### config.mk
export PLATFORM = ihp-sg13g2
export DESIGN_NAME = mul_scheduler
export DESIGN_NICKNAME = d
export VERILOG_FILES = /design/src/rtl/mul_sched_pkg.sv /design/src/rtl/mul_shift_add_core.sv /design/src/rtl/mul_scheduler.sv
export SDC_FILE = /design/constraint.sdc
export NUM_CORES = 1
export LEC_CHECK = 0
export BUFFER_PORTS_ARGS = -buffer_cell sg13g2_buf_2
export CORE_UTILIZATION = 26
export CTS_BUF_LIST = sg13g2_buf_16
export CTS_CLUSTER_DIAMETER = 150
export DETAILED_ROUTE_END_ITERATION = 10
export PLACE_DENSITY = 0.44
export SLEW_MARGIN = 20
export SYNTH_ARGS = -nofsm -noshare
export SYNTH_HDL_FRONTEND = slang
export SYNTH_SLANG_ARGS = --single-unit
### constraint.sdc
create_clock -name clk -period 1.7 [get_ports clk]
set_input_delay 0.17 -clock clk [delete_from_list [all_inputs] [get_ports clk]]
set_output_delay 0.17 -clock clk [all_outputs]
set_load 0.05 [all_outputs]
### src/rtl/mul_sched_pkg.sv
// Shared types and defaults for the shift-add multiplier scheduler:
// FSM state encoding, default operand width and requester-ID type.
package mul_sched_pkg;

  localparam int unsigned OpWDefault = 4;

  typedef enum logic [1:0] {
    StIdle = 2'd0,
    StRun  = 2'd1,
    StDone = 2'd2
  } state_e;

  typedef logic req_id_t;

  function automatic logic [1:0] id_to_onehot(req_id_t id);
    return id ? 2'b10 : 2'b01;
  endfunction

endpackage

### src/rtl/mul_shift_add_core.sv
// Shift-add multiplier datapath: operand magnitude capture, accumulator,
// operand shifts, step counter and final sign fix of the result.
module mul_shift_add_core import mul_sched_pkg::*; #(
  parameter int unsigned OP_W = OpWDefault
) (
  input  logic              clk,
  input  logic              rst,
  input  logic              load_i,
  input  logic              step_i,
  input  logic [OP_W-1:0]   a_i,
  input  logic [OP_W-1:0]   b_i,
  input  logic              sign_i,
  output logic              last_o,
  output logic [2*OP_W-1:0] result_o
);

  localparam int unsigned PW   = 2 * OP_W;
  localparam int unsigned CntW = $clog2(OP_W + 1);

  logic [PW-1:0]   mcand_q, mcand_d;
  logic [PW-1:0]   mplier_q, mplier_d;
  logic [PW-1:0]   acc_q, acc_d;
  logic [CntW-1:0] cnt_q, cnt_d;
  logic            neg_q, neg_d;
  logic [OP_W-1:0] a_mag, b_mag;

  always_comb begin
    // The most negative value maps onto itself, which read unsigned is its magnitude.
    a_mag    = (sign_i && a_i[OP_W-1]) ? -a_i : a_i;
    b_mag    = (sign_i && b_i[OP_W-1]) ? -b_i : b_i;
    mcand_d  = mcand_q;
    mplier_d = mplier_q;
    acc_d    = acc_q;
    cnt_d    = cnt_q;
    neg_d    = neg_q;
    if (load_i) begin
      mcand_d  = {{OP_W{1'b0}}, a_mag};
      mplier_d = {{OP_W{1'b0}}, b_mag};
      acc_d    = '0;
      cnt_d    = CntW'(OP_W);
      neg_d    = sign_i & (a_i[OP_W-1] ^ b_i[OP_W-1]);
    end else if (step_i) begin
      if (mplier_q[0]) begin
        acc_d = acc_q + mcand_q;
      end
      mplier_d = mplier_q >> 1;
      mcand_d  = mcand_q << 1;
      cnt_d    = cnt_q - CntW'(1);
    end
  end

  // Result includes the step being taken this cycle so the scheduler can register it directly.
  assign result_o = neg_q ? -acc_d : acc_d;
  assign last_o   = (cnt_q == CntW'(1));

  always_ff @(posedge clk or posedge rst) begin
    if (rst) begin
      mcand_q  <= '0;
      mplier_q <= '0;
      acc_q    <= '0;
      cnt_q    <= '0;
      neg_q    <= 1'b0;
    end else begin
      mcand_q  <= mcand_d;
      mplier_q <= mplier_d;
      acc_q    <= acc_d;
      cnt_q    <= cnt_d;
      neg_q    <= neg_d;
    end
  end

endmodule

### src/rtl/mul_scheduler.sv
// Two-requester round-robin scheduler around a shared shift-add multiplier.
// Define MUL_SCHED_STATS_EN to add per-requester completed-operation counters.
module mul_scheduler import mul_sched_pkg::*; #(
  parameter int unsigned OP_W = OpWDefault
) (
  input  logic              clk,
  input  logic              rst,
  input  logic [1:0]        req_i,
  input  logic [OP_W-1:0]   a0_i,
  input  logic [OP_W-1:0]   b0_i,
  input  logic              sign0_i,
  input  logic [OP_W-1:0]   a1_i,
  input  logic [OP_W-1:0]   b1_i,
  input  logic              sign1_i,
  output logic [1:0]        ack_o,
  output logic [1:0]        done_o,
  output logic [2*OP_W-1:0] product_o,
  output logic              busy_o
`ifdef MUL_SCHED_STATS_EN
  ,
  output logic [7:0]        ops0_o,
  output logic [7:0]        ops1_o
`endif
);

  state_e            state_q, state_d;
  req_id_t           last_q, last_d;
  req_id_t           win_q, win_d;
  req_id_t           gnt;
  logic [1:0]        ack_q, ack_d;
  logic [2*OP_W-1:0] product_q, product_d;
  logic [2*OP_W-1:0] core_result;
  logic              core_load, core_step, core_last;
  logic [OP_W-1:0]   a_sel, b_sel;
  logic              sign_sel;

  always_comb begin
    // On a tie the requester not granted last wins.
    gnt       = (req_i == 2'b11) ? ~last_q : req_i[1];
    a_sel     = gnt ? a1_i : a0_i;
    b_sel     = gnt ? b1_i : b0_i;
    sign_sel  = gnt ? sign1_i : sign0_i;
    state_d   = state_q;
    last_d    = last_q;
    win_d     = win_q;
    ack_d     = 2'b00;
    product_d = product_q;
    core_load = 1'b0;
    core_step = 1'b0;
    case (state_q)
      StIdle: begin
        if (|req_i) begin
          core_load = 1'b1;
          win_d     = gnt;
          last_d    = gnt;
          ack_d     = id_to_onehot(gnt);
          state_d   = StRun;
        end
      end
      StRun: begin
        core_step = 1'b1;
        if (core_last) begin
          product_d = core_result;
          state_d   = StDone;
        end
      end
      StDone:  state_d = StIdle;
      default: state_d = StIdle;
    endcase
  end

  always_ff @(posedge clk or posedge rst) begin
    if (rst) begin
      state_q   <= StIdle;
      last_q    <= 1'b1;
      win_q     <= 1'b0;
      ack_q     <= 2'b00;
      product_q <= '0;
    end else begin
      state_q   <= state_d;
      last_q    <= last_d;
      win_q     <= win_d;
      ack_q     <= ack_d;
      product_q <= product_d;
    end
  end

  mul_shift_add_core #(
    .OP_W(OP_W)
  ) u_core (
    .clk     (clk),
    .rst     (rst),
    .load_i  (core_load),
    .step_i  (core_step),
    .a_i     (a_sel),
    .b_i     (b_sel),
    .sign_i  (sign_sel),
    .last_o  (core_last),
    .result_o(core_result)
  );

  assign ack_o     = ack_q;
  assign done_o    = (state_q == StDone) ? id_to_onehot(win_q) : 2'b00;
  assign product_o = product_q;
  assign busy_o    = (state_q != StIdle);

`ifdef MUL_SCHED_STATS_EN
  logic [7:0] ops0_q, ops0_d, ops1_q, ops1_d;

  always_comb begin
    ops0_d = ops0_q;
    ops1_d = ops1_q;
    if (done_o[0]) ops0_d = ops0_q + 8'd1;
    if (done_o[1]) ops1_d = ops1_q + 8'd1;
  end

  always_ff @(posedge clk or posedge rst) begin
    if (rst) begin
      ops0_q <= 8'd0;
      ops1_q <= 8'd0;
    end else begin
      ops0_q <= ops0_d;
      ops1_q <= ops1_d;
    end
  end

  assign ops0_o = ops0_q;
  assign ops1_o = ops1_q;
`endif

endmodule

==> metrics <==
post-route design area 0.005360 mm^2; syn_area_per_cell 15.23 um^2; Worst setup EP type register; Worst Tran Pin Value 0.2490 ns; RSZ-0062 raised after global routing true; Routed Metal3 length 4100 um; Total Wirelength 8823 um; final hold vios 0; HP Class in2reg; headroom to the max-slew limit 90.07%; Net count, final 388; root buffer selected by CTS buf_16; startpoint types register; CTS tree built; tap cells 0; initial antenna violation count 0; initial drt markers 53; antenna viol nets, final 0; Mapped Nets 311; CP startpoint u_core.mcand_q[1]; Rows 34; Num CTS Buffers 9; H-tree depth 3; TritonCTS Sinks 38; Worst EP arrival 1.73 ns; setup violators final 0; core footprint 0.01666 mm^2; crit path buf inv count 1; Die H 165.1 um; largest net degree at the start of global routing 9; synth-to-layout area growth 21.76%; Crit Path Class reg2reg; max-fanout violation count 0; Fmax 591.2 MHz; Yosys top cell area share 42.29%; stages on the worst setup path 10; hold_buf cts 0; final slew viol count 0; FF-to-FF path depth 10; share of cells above drive strength 1 16.12%; Max VDD drop 0.009383 V; num ports 35; via count 2194; die area 0.02726 mm^2; Global Route Usage Sum 4.691%; most frequent CP cell o21ai_1; top cells by area, synth dfrbpq_1, mux2_1, nand2_1; minimum clock period after layout 1.691 ns; grt total ovfl 0; post-synth top area cell dfrbpq_1; global-route wire length before repair 14310 um; Reg clk slew, reported paths 0.02 ns; Syn Inst Count 289; Ant. Diodes 0; status finished clean; TritonRoute pass-1 iters 4; final period utilization 99.49%; Metal4 wire length 85 um; max cap viols 0; worst path required time 1.74 ns; Top Family by Delay on Critical Path compound AO/OA/AOI/OAI gates; Port-buffer cells 34; leakage 734.2 nW; DP Worst Slack -0.02628 ns; DRT Metal2 WL 4637 um; Synth Register Bits 38; # DRC 0; detailed placement HPWL 7105 um; Synth Cell Area 0.004402 mm^2; Power Density 859.7 mW/mm^2; Via-to-Cell Ratio 5.995; Max FO, Critical Path 4; Top FF cell, synth dfrbpq_1; post-synth cell types 30; Filler cells 1111; clk_skew 0.006038 ns; FF-to-FF End product_o[7]; worst setup path end product_o[7]; area post-placement 0.004895 mm^2; worst setup margin 0.008588 ns; Clock Tree Buf Depth 2; Die X-Extent 165.1 um; Starting Density 26.43%; cell with the most instances after synthesis dfrbpq_1; CP Cell Sequence a22oi_1 > o21ai_1 > buf_1 > and4_2 > nor4_1 > o21ai_1 > a21o_1 > nand4_1 > xnor2_1 > mux2_1; R2R Setup Slk 0.009 ns; Synth Warn # 1; Clk Latency, worst-skew pair 0.16 ns; GPL Wtd Cong 0.5271; worst stage delay on the critical path 0.20 ns; reg2reg start u_core.mcand_q[1]; number of global-route vias before repair 2409; WL/cell 24.11 um; Critical-path top delay cell and4_2; Commonest cells post-synth dfrbpq_1, nand2_1, nor2_1; Hold Slack 0.2710 ns; post-synthesis sequential area ratio 42.29%
## report_power, final
group | internal (W) | switching (W)
combinational | 0.000691 | 0.000950
clock | 0.000771 | 0.000298
sequential | 0.00172 | 0.000178
total | 0.00318 | 0.00143
## per-layer routing
layer / part of all wire (%) / GRT usage (%)
Metal5: 0 / 0
Metal3: 46 / 8.150
Metal4: 0.96 / 0
Metal2: 53 / 10.86
## metrics by stage
step | util, % | total power, W | std cells | TNS, ns
after detailed placement | 29.39 | 0.003537 | 351 | -0.04698
after floorplan | - | 0.003058 | 289 | -0.03168
final | 32.18 | 0.004608 | 366 | 0
after global routing | 32.18 | 0.004903 | 366 | -0.1962
after global placement | 29.39 | 0.003534 | 351 | 0
after CTS | 31.96 | 0.004635 | 363 | 0
## timing repair
item | in CTS | in global routing
setup endpoints to repair | 2 | 5
hold endpoints to repair | 0 | 0
gates resized for setup | 0 | 6
pin swaps | 1 | 4
setup buffers | 1 | 3
## worst reg2reg max path, stage by stage, from the launching register on
cell	delay (ns)
dfrbpq_2	0.19
a22oi_1	0.10
o21ai_1	0.18
buf_1	0.13
and4_2	0.20
nor4_1	0.06
o21ai_1	0.19
a21o_1	0.16
nand4_1	0.13
xnor2_1	0.13
mux2_1	0.11
## worst min-delay path by stage
stage	start	endpoint	slack, ns	depth (start not counted)
after CTS	req_i[1]	ack_o[1]	0.26	3
after detailed placement	product_o[4]	product_o[4]	0.30	2
final	req_i[1]	ack_o[1]	0.27	3
after global routing	req_i[1]	ack_o[1]	0.28	3
after floorplan	u_core.mplier_q[3]	u_core.mplier_q[3]	0.28	2
after global placement	u_core.mplier_q[3]	u_core.mplier_q[3]	0.29	2
## final cells by class
cell class	instances	area [um^2]	area share, %
multi-input cells	223	2339	43.64
clock inverters	2	10.89	0.2031
flip-flops and latches	38	1865	34.80
inverters	17	92.53	1.726
repair buffers	77	644.1	12.02
clock buffers	9	408.2	7.617
## cells by family after synthesis
family	Yosys count	synth area share [%]
simple gates	128	25.06
compound gates	53	12.20
flops	38	42.29
buf+inv	28	4.740
xor+xnor	21	6.925
mux	21	8.780
## registers in the layout, summed over array words and instances, names as in the netlist
register and flops:
last_q 1, ack_o 2, win_q 1, u_core.acc_q 8, u_core.cnt_q 3, u_core.neg_q 1, u_core.mcand_q 8, state_q 2
u_core.mplier_q 4, product_o 8
## cells in the final DEF, fill, tap and decap left out, types with 3 or more instances in the layout
master | netlist | routed
buf_16 | 0 | 9
a21oi_1 | 13 | 13
a22oi_1 | 4 | 4
xnor2_1 | 10 | 10
a221oi_1 | 5 | 5
nor4_1 | 5 | 5
mux2_2 | 3 | 3
nor3_1 | 8 | 8
nor2_1 | 29 | 27
a21o_1 | 6 | 6
nand4_1 | 7 | 7
o21ai_1 | 25 | 25
buf_2 | 3 | 38
xor2_1 | 11 | 11
mux2_1 | 18 | 18
buf_1 | 5 | 38
and2_1 | 10 | 10
nand2b_1 | 3 | 3
nand3_1 | 17 | 17
inv_1 | 17 | 19
or2_1 | 7 | 7
nand2_1 | 35 | 35
dfrbpq_1 | 38 | 36
(Power assumes the default switching activity.)
